[config.mk]
export PLATFORM = ihp-sg13g2
export DESIGN_NAME = pipe_stage_buf
export DESIGN_NICKNAME = d
export VERILOG_FILES = /design/src/rtl/pipe_pkg.sv /design/src/rtl/pipe_skid_ctl.sv /design/src/rtl/pipe_stage_buf.sv
export SDC_FILE = /design/constraint.sdc
export NUM_CORES = 1
export LEC_CHECK = 0
export BUFFER_PORTS_ARGS = -buffer_cell sg13g2_buf_2
export CORE_MARGIN = 25
export CORE_UTILIZATION = 40
export CTS_CLUSTER_SIZE = 6
export DETAILED_ROUTE_END_ITERATION = 7
export GPL_TIMING_DRIVEN = 1
export PLACE_DENSITY_LB_ADDON = 0.15
export SLEW_MARGIN = 25
export SYNTH_ARGS = -nofsm -noshare
export SYNTH_HDL_FRONTEND = slang
export SYNTH_SLANG_ARGS = --single-unit
[constraint.sdc]
create_clock -name clk -period 1.8 [get_ports clk]
set_clock_uncertainty 0.05 [all_clocks]
set_input_delay 0.54 -clock clk [delete_from_list [all_inputs] [get_ports clk]]
set_output_delay 0.54 -clock clk [all_outputs]
set_load 0.01 [all_outputs]
[src/rtl/pipe_pkg.sv]
// Shared definitions for the pipeline stage buffers: skid FSM encodings, bubble
// payload and the MEM/WB payload field layout.
package pipe_pkg;

    typedef enum logic [1:0] {
        ST_EMPTY = 2'b00,
        ST_ONE   = 2'b01,
        ST_TWO   = 2'b10
    } skid_state_e;

    localparam int WORD_W = 32;

    // MEM/WB payload layout, low word first
    localparam int IR_LO  = 0;
    localparam int PC4_LO = 32;
    localparam int AO_LO  = 64;
    localparam int DR_LO  = 96;
    localparam int MD_LO  = 128;

    localparam int IFID_DW  = 2 * WORD_W;
    localparam int IDEX_DW  = 4 * WORD_W;
    localparam int EXMEM_DW = 4 * WORD_W;
    localparam int MEMWB_DW = 5 * WORD_W;

    // All-zero IR decodes as sll $0,$0,0, so a zero payload is a nop bubble.
    localparam logic [MEMWB_DW-1:0] NOP_PAYLOAD = '0;

    typedef struct packed {
        logic [WORD_W-1:0] md;
        logic [WORD_W-1:0] dr;
        logic [WORD_W-1:0] ao;
        logic [WORD_W-1:0] pc4;
        logic [WORD_W-1:0] ir;
    } memwb_t;

    function automatic logic [MEMWB_DW-1:0] pack_memwb(
        input logic [WORD_W-1:0] ir,
        input logic [WORD_W-1:0] pc4,
        input logic [WORD_W-1:0] ao,
        input logic [WORD_W-1:0] dr,
        input logic [WORD_W-1:0] md
    );
        logic [MEMWB_DW-1:0] p;
        p = NOP_PAYLOAD;
        p[IR_LO  +: WORD_W] = ir;
        p[PC4_LO +: WORD_W] = pc4;
        p[AO_LO  +: WORD_W] = ao;
        p[DR_LO  +: WORD_W] = dr;
        p[MD_LO  +: WORD_W] = md;
        return p;
    endfunction

    function automatic logic [WORD_W-1:0] memwb_field(
        input logic [MEMWB_DW-1:0] p,
        input int                  lo
    );
        return p[lo +: WORD_W];
    endfunction

endpackage

[src/rtl/pipe_skid_ctl.sv]
// Control for the 2-entry skid variant: occupancy FSM, valid bits and the
// load/clear enables for the main and skid payload registers.
//
//   state    | meaning
//   ---------+---------------------------------------------
//   ST_EMPTY | no beat held, main and skid payloads zero
//   ST_ONE   | main holds the oldest beat, skid empty
//   ST_TWO   | main holds the oldest beat, skid the next one
module pipe_skid_ctl
    import pipe_pkg::*;
(
    input  logic clk,
    input  logic reset,
    input  logic flush,
    input  logic in_valid,
    input  logic out_ready,
    output logic in_ready,
    output logic main_valid,
    output logic main_load_in,
    output logic main_load_skid,
    output logic main_clear,
    output logic skid_load_in,
    output logic skid_clear
);

    skid_state_e state;
    logic        skid_valid;
    logic        accept;
    logic        pop;

    assign in_ready = ~flush & ~skid_valid;
    assign accept   = in_valid & in_ready;
    assign pop      = main_valid & out_ready;

    always_comb begin
        main_load_in   = 1'b0;
        main_load_skid = 1'b0;
        main_clear     = 1'b0;
        skid_load_in   = 1'b0;
        skid_clear     = 1'b0;
        case (state)
            ST_EMPTY: main_load_in = accept;
            ST_ONE: begin
                main_load_in = accept & pop;
                skid_load_in = accept & ~pop;
                main_clear   = pop & ~accept;
            end
            ST_TWO: begin
                main_load_skid = pop;
                skid_clear     = pop;
            end
            default: ;
        endcase
    end

    always_ff @(posedge clk) begin
        if (reset || flush) begin
            state      <= ST_EMPTY;
            main_valid <= 1'b0;
            skid_valid <= 1'b0;
        end else begin
            case (state)
                ST_EMPTY: begin
                    if (accept) begin
                        state      <= ST_ONE;
                        main_valid <= 1'b1;
                    end
                end
                ST_ONE: begin
                    if (accept && !pop) begin
                        state      <= ST_TWO;
                        skid_valid <= 1'b1;
                    end else if (pop && !accept) begin
                        state      <= ST_EMPTY;
                        main_valid <= 1'b0;
                    end
                end
                ST_TWO: begin
                    if (pop) begin
                        state      <= ST_ONE;
                        skid_valid <= 1'b0;
                    end
                end
                default: begin
                    state      <= ST_EMPTY;
                    main_valid <= 1'b0;
                    skid_valid <= 1'b0;
                end
            endcase
        end
    end

endmodule

[src/rtl/pipe_stage_buf.sv]
// Parametrised pipeline stage register with valid/ready handshake, flush,
// optional 2-entry skid buffer and a saturating stall counter.
module pipe_stage_buf
    import pipe_pkg::*;
#(
    parameter int DW    = 160,
    parameter int SKID  = 0,
    parameter int CNT_W = 16
) (
    input  logic             clk,
    input  logic             reset,
    input  logic             flush,
    input  logic             in_valid,
    output logic             in_ready,
    input  logic [DW-1:0]    in_data,
    output logic             out_valid,
    input  logic             out_ready,
    output logic [DW-1:0]    out_data,
    output logic [CNT_W-1:0] stall_cnt
);

    localparam logic [DW-1:0] BUBBLE = DW'(NOP_PAYLOAD);

    logic          main_valid;
    logic [DW-1:0] main_data;

    generate
        if (SKID != 0) begin : g_skid
            logic          main_load_in;
            logic          main_load_skid;
            logic          main_clear;
            logic          skid_load_in;
            logic          skid_clear;
            logic [DW-1:0] skid_data;

            pipe_skid_ctl u_ctl (
                .clk            (clk),
                .reset          (reset),
                .flush          (flush),
                .in_valid       (in_valid),
                .out_ready      (out_ready),
                .in_ready       (in_ready),
                .main_valid     (main_valid),
                .main_load_in   (main_load_in),
                .main_load_skid (main_load_skid),
                .main_clear     (main_clear),
                .skid_load_in   (skid_load_in),
                .skid_clear     (skid_clear)
            );

            always_ff @(posedge clk) begin
                if (reset || flush) begin
                    main_data <= BUBBLE;
                    skid_data <= BUBBLE;
                end else begin
                    if (main_load_in) begin
                        main_data <= in_data;
                    end else if (main_load_skid) begin
                        main_data <= skid_data;
                    end else if (main_clear) begin
                        main_data <= BUBBLE;
                    end
                    if (skid_load_in) begin
                        skid_data <= in_data;
                    end else if (skid_clear) begin
                        skid_data <= BUBBLE;
                    end
                end
            end
        end else begin : g_single
            logic accept;
            logic pop;

            // in_ready looks through to out_ready so a full register can refill as it drains
            assign in_ready = ~flush & (out_ready | ~main_valid);
            assign accept   = in_valid & in_ready;
            assign pop      = main_valid & out_ready;

            always_ff @(posedge clk) begin
                if (reset || flush) begin
                    main_valid <= 1'b0;
                    main_data  <= BUBBLE;
                end else if (accept) begin
                    main_valid <= 1'b1;
                    main_data  <= in_data;
                end else if (pop) begin
                    main_valid <= 1'b0;
                    main_data  <= BUBBLE;
                end
            end
        end
    endgenerate

    // Counts across flush too; only reset clears it.
    always_ff @(posedge clk) begin
        if (reset) begin
            stall_cnt <= '0;
        end else if (main_valid && !out_ready && !(&stall_cnt)) begin
            stall_cnt <= stall_cnt + CNT_W'(1);
        end
    end

    assign out_valid = main_valid;
    assign out_data  = main_data;

endmodule

==> results.yml, run 1 <==
clock_tree:
  clkLatencyLatePin_ns: 0.37
  cts_tree: "done"
  clockRootBuffer: "buf_8"
  cts_resized: 0
  cts_buffer_depth: 3
  h-tree-depth: 5
  postCtsSetupBuffers: 0
  cts_buffers: 49
  cts.sink_count: 177
  clkSlewWorstSetupHoldPaths_ns: 0.03
  ctsHoldBuffers: 0
sta:
  drv_fanout: 1
  hold_viol: 0
  setup_tns_ns: 0
  fmax_ghz: 0.662
  setup_viol: 0
  worst_pin_slew_ns: 0.319
  rsz0062_at_grt: "no"
  slew_violations: 0
  slew_headroom_pct: 87.3
  post-route-period-util_pct: 83.9
  period_needed_ns: 1.51
synthesis:
  netlist_instances: 826
  ys.flop_type: "dfrbpq_1"
  seq_area_frac_synth_pct: 58.8
  ys_types: 30
  syn_area_sq_mm: 0.0147
  ys_ff_latch: 177
  syn_avg_cell_area_sq_um: 17.8
  yosysWarnings: 1
routing:
  wl_per_cell_um: 27.9
  drc: 0
  drt_iter0_markers: 357
  vias_per_cell: 5.20
  wl_mm: 40.7
  via_count: 7597
  dr.pass1.iters: 4
  drtAntennaViolNets: 0
power_and_ir_drop:
  switching_share_pct: 16.3
  combPwrFrac_pct: 5.4
  vdd_drop_max_mv: 9.93
  p_per_area_mw_per_mm2: 476
  p_int_uw: 8310
  p_sw_uw: 1620
  pwr-share-clk_pct: 39.8
  pwr-share-seq_pct: 54.8
  power.leakage_uw: 1.07
  finalPower_uw: 9940
global_routing:
  grt_pass1_wl_mm: 59.7
  antenna_found_initial: 0
  grt.overflow.total: 0
  grt_max_degree: 17
  grt_util_all_layers_pct: 9.07
  grt_pass1_vias: 8047
layout:
  stdcell_count: 1461
  syn_to_final_growth_pct: 41.5
  final_util_pct: 57.8
  finalNetCount: 1613
  num_antenna_cells: 0
  drive_gt1_share_pct: 29.9
die:
  taps: 0
  die_h_um: 242
  io_pins: 343
  num_rows: 50
  core_area_sq_mm: 0.0361
  die-area_sq_mm: 0.0585
  start_util_pct: 40.8
  fp.dieW_um: 242
placed_design:
  dpl.hpwl_mm: 33.7
  port_buffers: 342
  place_inst: 1397
  gp_congestion: 0.600
setup_path:
  cp_cell_sequence: "nor2b_2 > nor2_1 > buf_2"
  r2r_cells: 5
  required_ns: 1.21
  arrival_ns: 0.92
  slowest_delay_ns: 0.22
  start_kind: "flip-flop"
  regToRegEndpoint: "stall_cnt[2]"
  crit_type: "reg -> out"
  r2r_slack_ns: 0.40
  cp-end-kind: "output port"
  path_max_fanout: 4
  crit_path_top_delay_cell: "dfrbpq_1"
  cp_top_family: "simple AND/OR/NAND/NOR gates"
  rr_startpoint: "stall_cnt[5]"
  worst-path-buf-inv: 1
worst_hold_path:
  hold_start: "out_data[138]"
  hold_depth: 2
  hp-class: "reg -> reg"
  hold_end: "out_data[138]"
run_status:
  status: "complete, but fails checks"
  violations: "max-fanout violations"
flow_run:
  cap_viol_max_count: 0
==> synthesized netlist by cell type (6+ instances only) <==
library cell,n,area share (%)
dfrbpq_1,177,59
buf_1,24,1.2
nor3_1,10,0.62
buf_2,27,1.7
buf_8,23,3.7
a21oi_1,165,10
nor2_1,11,0.54
nand2_1,166,8.2
buf_4,7,0.69
mux2_1,6,0.74
nand3_1,164,10
nor2b_1,7,0.43
==> worst max-delay path by stage <==
stage               startpoint       endpoint  slack (ns)  cells past startpoint
floorplan            out_ready  stall_cnt[12]        0.41                      6
global placement     out_ready   out_data[79]        0.18                      8
detailed placement   out_ready  out_data[131]        0.12                      7
CTS                  out_valid       in_ready        0.27                      3
global route         out_valid       in_ready        0.23                      3
finish               out_valid       in_ready        0.29                      3
==> state kept, by name (all words and copies together), names as in the netlist <==
register   flops
out_data     160
out_valid      1
stall_cnt     16
==> cell families after synthesis <==
group	share of synthesized area [%]
simple gates	22.0
flops	58.8
compound gates	11.0
buf+inv	7.46
mux	0.739
other cells	0.0492
==> final cells by class <==
cell class	count	area, sq um
clock buffers	49	1500
clock inverters	15	81.6
fillers	2024	15300
inverters	4	21.8
multi-input cells	562	4960
flip-flops and latches	177	8670
tie cells	177	1280
repair buffers	477	4330
==> through the flow <==
step	instance area (sq um)	hold WS, ns	setup WS (ns)
3_3_place_gp	19300	0.239	0.183
3_5_place_dp	19300	0.243	0.118
6_report	20900	0.245	0.290
2_1_floorplan	16000	0.255	0.415
4_1_cts	20900	0.251	0.269
5_1_grt	20900	0.253	0.228
==> layer usage <==
layer,wire [um],track usage (%)
Metal2,20800,21.2
Metal3,19400,15.4
Metal4,562,0.201
Metal5,0,0
==> power groups by stage <==
stage               Clock [uW]  Combinational (uW)  Sequential, uW
CTS                       4010                 535            5440
global route              4200                 597            5440
detailed placement           0                 534            5490
global placement             0                 532            5490
floorplan                    0                 262            5500
finish                    3950                 539            5440
==> worst register-to-register path: cells and delay by family (launching register included) <==
kind / cells / stage delay (ns)
buf+inv: 1 / 0.20
simple gates: 3 / 0.71
flops: 1 / 0.23
compound gates: 1 / 0.08
==> placed cells by master, fill, tap and decap left out <==
cell type  count
buf_2        359
dfrbpq_1     177
tiehi        177
nand2_1      166
a21oi_1      165
nand3_1      164
buf_1        102
buf_8         44
inv_1         19
buf_16        16
nor2_1        11
nor3_1        10
nor2b_1        7
mux2_1         6
buf_4          5
nor3_2         4
nand2b_1       4
o21ai_1        4
a21oi_2        4
nand4_1        3
nor4_2         3
nand3b_1       2
and3_1         2
nor2b_2        1
or2_1          1
or3_1          1
a221oi_1       1
and2_1         1
a22oi_1        1
or3_2          1
(Power assumes the default switching activity.)
==> run 2, diff against run 1 <==
clock period = 1.5 ns   (was 1.8 ns; I/O delays follow)
==> run 2 against run 1 <==
Against the previous run:
- the flow still finishes with violations (max-fanout violations)
- flip-flop and latch count did not move
- power rose by 20%
- critical path depth did not move
==> results.yml, run 2 (synthesis gave the netlist of run 1 again) <==
setup_path:
  arrival_ns: 0.90
  cp-end-kind: "output port"
  path_max_fanout: 4
  crit_path_top_delay_cell: "dfrbpq_1"
  cp_cell_sequence: "nor2b_2 > nor2_1 > buf_2"
  crit_type: "reg -> out"
  start_kind: "flip-flop"
  required_ns: 1.00
  slowest_delay_ns: 0.21
power_and_ir_drop:
  vdd_drop_max_mv: 10.7
  power.leakage_uw: 1.06
  combPwrFrac_pct: 5.6
  switching_share_pct: 16.2
  p_int_uw: 10000
  p_per_area_mw_per_mm2: 565
  pwr-share-seq_pct: 54.7
  pwr-share-clk_pct: 39.6
  p_sw_uw: 1940
  finalPower_uw: 11900
sta:
  setup_tns_ns: 0
  fmax_ghz: 0.715
  setup_viol: 0
  rsz0062_at_grt: "no"
  worst_pin_slew_ns: 0.222
  period_needed_ns: 1.40
  post-route-period-util_pct: 93.2
  hold_viol: 0
  slew_headroom_pct: 91.1
  drv_fanout: 1
  slew_violations: 0
layout:
  stdcell_count: 1468
  num_antenna_cells: 0
  final_util_pct: 58.5
  drive_gt1_share_pct: 31.7
  final_cell_area_sq_mm: 0.0211
  final_common_cell: "buf_2"
  syn_to_final_growth_pct: 43.3
  finalNetCount: 1620
  largest_reg_flops: 160
  most-common-layout-cells: "buf_2, dfrbpq_1, tiehi"
routing:
  wl_metal4_um: 399
  wl_per_cell_um: 27.4
  vias_per_cell: 5.11
  dr.pass1.iters: 4
  via_count: 7507
  drt_iter0_markers: 413
  wl_mm: 40.3
  dr_wl_metal3_mm: 19.3
  drtAntennaViolNets: 0
  drc: 0
  metal2_length_mm: 20.5
die:
  core_area_sq_mm: 0.0361
  die-area_sq_mm: 0.0585
  io_pins: 343
  num_rows: 50
  start_util_pct: 40.8
  taps: 0
  die_h_um: 242
  fp.dieW_um: 242
placed_design:
  dpl.hpwl_mm: 33.6
  port_buffers: 342
  placed_area_sq_mm: 0.0195
  place_inst: 1404
  gp_congestion: 0.606
clock_tree:
  ctsHoldBuffers: 0
  clkLatencyLatePin_ns: 0.37
  cts_buffers: 49
  postCtsSetupBuffers: 0
  clockRootBuffer: "buf_8"
  cts.sink_count: 177
  cts_tree: "done"
  h-tree-depth: 5
  cts_buffer_depth: 3
  clkSlewWorstSetupHoldPaths_ns: 0.03
  cts_resized: 0
global_routing:
  antenna_found_initial: 0
  grt.overflow.total: 0
  grt_pass1_vias: 8083
  grt_max_degree: 17
  grt_util_all_layers_pct: 8.89
  grt_pass1_wl_mm: 58.3
worst_hold_path:
  hp-class: "in -> reg"
run_status:
  violations: "max-fanout violations"
  status: "complete, but fails checks"
flow_run:
  cap_viol_max_count: 0
-- run 2: cell types whose count changed in the layout (fill, tap and decap cells not counted), sizes merged --
cell  change
buf       +7
-- run 2: cell type report --
cell class	count	area, sq um
fillers	2016	15000
flip-flops and latches	177	8670
multi-input cells	562	4960
repair buffers	484	4600
clock buffers	49	1500
tie cells	177	1280
clock inverters	15	81.6
inverters	4	21.8
-- run 2: metrics by stage --
step	worst slack, ns	hold WS, ns
floorplan	0.205	0.255
global placement	0.0526	0.236
detailed placement	0.0236	0.242
CTS	0.0765	0.154
global route	0.0309	0.154
finish	0.102	0.195
-- run 2: power by group through the flow --
stage | clock network, uW | logic (uW) | registers (uW)
floorplan | 0 | 315 | 6600
global placement | 0 | 662 | 6590
detailed placement | 0 | 666 | 6590
CTS | 4810 | 668 | 6530
global route | 5030 | 742 | 6530
finish | 4730 | 673 | 6530
-- run 2: worst paths after layout --
check | depth (start not counted) | end | slack, ns | start
setup / recovery | 3 | in_ready | 0.10 | out_valid
hold / removal | 3 | out_data[114] | 0.20 | in_data[114]
setup reg to reg | 5 | stall_cnt[2] | 0.20 | stall_cnt[5]
hold reg to reg | 2 | out_data[108] | 0.25 | out_data[108]
-- run 2: critical path: cells and delay by family, from the launching register on --
kind          cells  cell delay, ns
flops             1            0.21
simple gates      2            0.23
buf+inv           1            0.09
-- run 2: metal layers --
layer,vias to the layer above,track usage [%],share of wire (%)
Metal5,-,0,0
Metal4,0,0,0.99
Metal3,74,15.5,48
Metal2,3361,20.6,51
Metal1,4072,-,-
==> run 3, diff against run 2 <==
CORE_MARGIN = not set   (was 25)
==> run 3 against run 2 <==
Against the previous run:
- the run still ends with max-fanout violations unresolved
- non-clock buffer count shrank 2
- power is essentially flat
- maximum frequency shrank 3.3%
- routed wire length shrank 5.9%
- core utilization shrank 0.33 points
- sequential power is essentially flat
- combinational power shrank 2%
- clock power is essentially flat
- global-route usage grew 0.71 points
- die area shrank 12%
==> results.yml, run 3 (synthesis gave the netlist of run 1 again) <==
power_and_ir_drop:
  power.leakage_uw: 1.07
  p_per_area_mw_per_mm2: 567
  vdd_drop_max_mv: 10.9
  finalPower_uw: 11900
global_routing:
  grt.overflow.total: 0
  antenna_found_initial: 0
  grt_util_all_layers_pct: 9.59
  grt_pass1_vias: 8070
  grt_pass1_wl_mm: 56.7
  grt_max_degree: 17
setup_path:
  cp-end-kind: "output port"
  required_ns: 1.00
  arrival_ns: 0.95
  path_max_fanout: 4
  crit_type: "reg -> out"
  start_kind: "flip-flop"
flow_run:
  cap_viol_max_count: 0
placed_design:
  gp_congestion: 0.614
  dpl.hpwl_mm: 31.3
  port_buffers: 342
clock_tree:
  ctsHoldBuffers: 0
  cts_buffers: 49
  cts_tree: "done"
  postCtsSetupBuffers: 0
  clkLatencyLatePin_ns: 0.37
  cts.sink_count: 177
  clockRootBuffer: "buf_8"
  cts_buffer_depth: 3
  clkSlewWorstSetupHoldPaths_ns: 0.03
  h-tree-depth: 5
  cts_resized: 0
routing:
  dr.pass1.iters: 4
  wl_mm: 37.9
  drtAntennaViolNets: 0
  vias_per_cell: 5.14
  via_count: 7529
  wl_per_cell_um: 25.8
  drc: 0
  drt_iter0_markers: 310
sta:
  drv_fanout: 1
  slew_headroom_pct: 92.2
  period_needed_ns: 1.45
  fmax_ghz: 0.691
  rsz0062_at_grt: "no"
  post-route-period-util_pct: 96.4
  slew_violations: 0
  hold_viol: 0
  setup_viol: 0
  setup_tns_ns: 0
  worst_pin_slew_ns: 0.195
worst_hold_path:
  hp-class: "in -> reg"
run_status:
  status: "complete, but fails checks"
  violations: "max-fanout violations"
layout:
  syn_to_final_growth_pct: 42.9
  num_antenna_cells: 0
  drive_gt1_share_pct: 31.4
  final_common_cell: "buf_2"
  largest_reg_flops: 160
  finalNetCount: 1618
  most-common-layout-cells: "buf_2, dfrbpq_1, tiehi"
die:
  num_rows: 50
  fp.dieW_um: 227
  io_pins: 343
  start_util_pct: 40.7
  taps: 0
  die-area_sq_mm: 0.0515
  die_h_um: 227
  core_area_sq_mm: 0.0362
-- run 3: cell count changes in the layout (fill, tap and decap cells not counted), sizes merged --
cell	before	now
buf	533	531
-- run 3: worst paths after layout --
| kind | slack, ns | depth (start not counted) | end | startpoint |
|---|---|---|---|---|
| setup reg to reg | 0.28 | 4 | stall_cnt[14] | stall_cnt[5] |
| setup / recovery | 0.05 | 3 | in_ready | out_valid |
| hold reg to reg | 0.25 | 2 | out_data[120] | out_data[120] |
| hold / removal | 0.20 | 3 | out_data[97] | in_data[97] |
-- run 3: cell type report --
| type | count | area, sq um |
|---|---|---|
| flip-flops and latches | 177 | 8670 |
| multi-input cells | 562 | 4960 |
| tie cells | 177 | 1280 |
| inverters | 4 | 21.8 |
| fillers | 2006 | 15100 |
| repair buffers | 482 | 4530 |
| clock inverters | 15 | 81.6 |
| clock buffers | 49 | 1500 |
-- run 3: per-stage QoR --
step | std cells | hold slack (ns) | cell area (sq um) | setup WS (ns) | util (%)
after detailed placement | 1402 | 0.241 | 19500 | 0.0328 | 53.8
after floorplan | 1002 | 0.255 | 16000 | 0.205 | -
after global placement | 1402 | 0.237 | 19500 | 0.0864 | 53.8
after global routing | 1466 | 0.149 | 21100 | 0.00115 | 58.2
after CTS | 1466 | 0.155 | 21100 | 0.0507 | 58.2
final | 1466 | 0.196 | 21100 | 0.0538 | 58.2
-- run 3: worst max-delay path: stages (launching register included) --
cell      delay, ns
dfrbpq_1       0.23
nor2b_2        0.19
nor2_1         0.07
buf_2          0.09
-- run 3: power by group --
| part | switching, uW | internal, uW | total, uW |
|---|---|---|---|
| registers | 29.9 | 6500 | 6530 |
| clock network | 1550 | 3190 | 4740 |
| logic | 368 | 294 | 662 |
-- run 3: per-layer routing --
metal / routed length, um / global-route usage [%] / vias up
Metal1: - / - / 4060
Metal2: 18800 / 21.9 / 3383
Metal3: 18500 / 16.9 / 82
Metal4: 543 / 0 / 4
Metal5: 14 / 0 / -
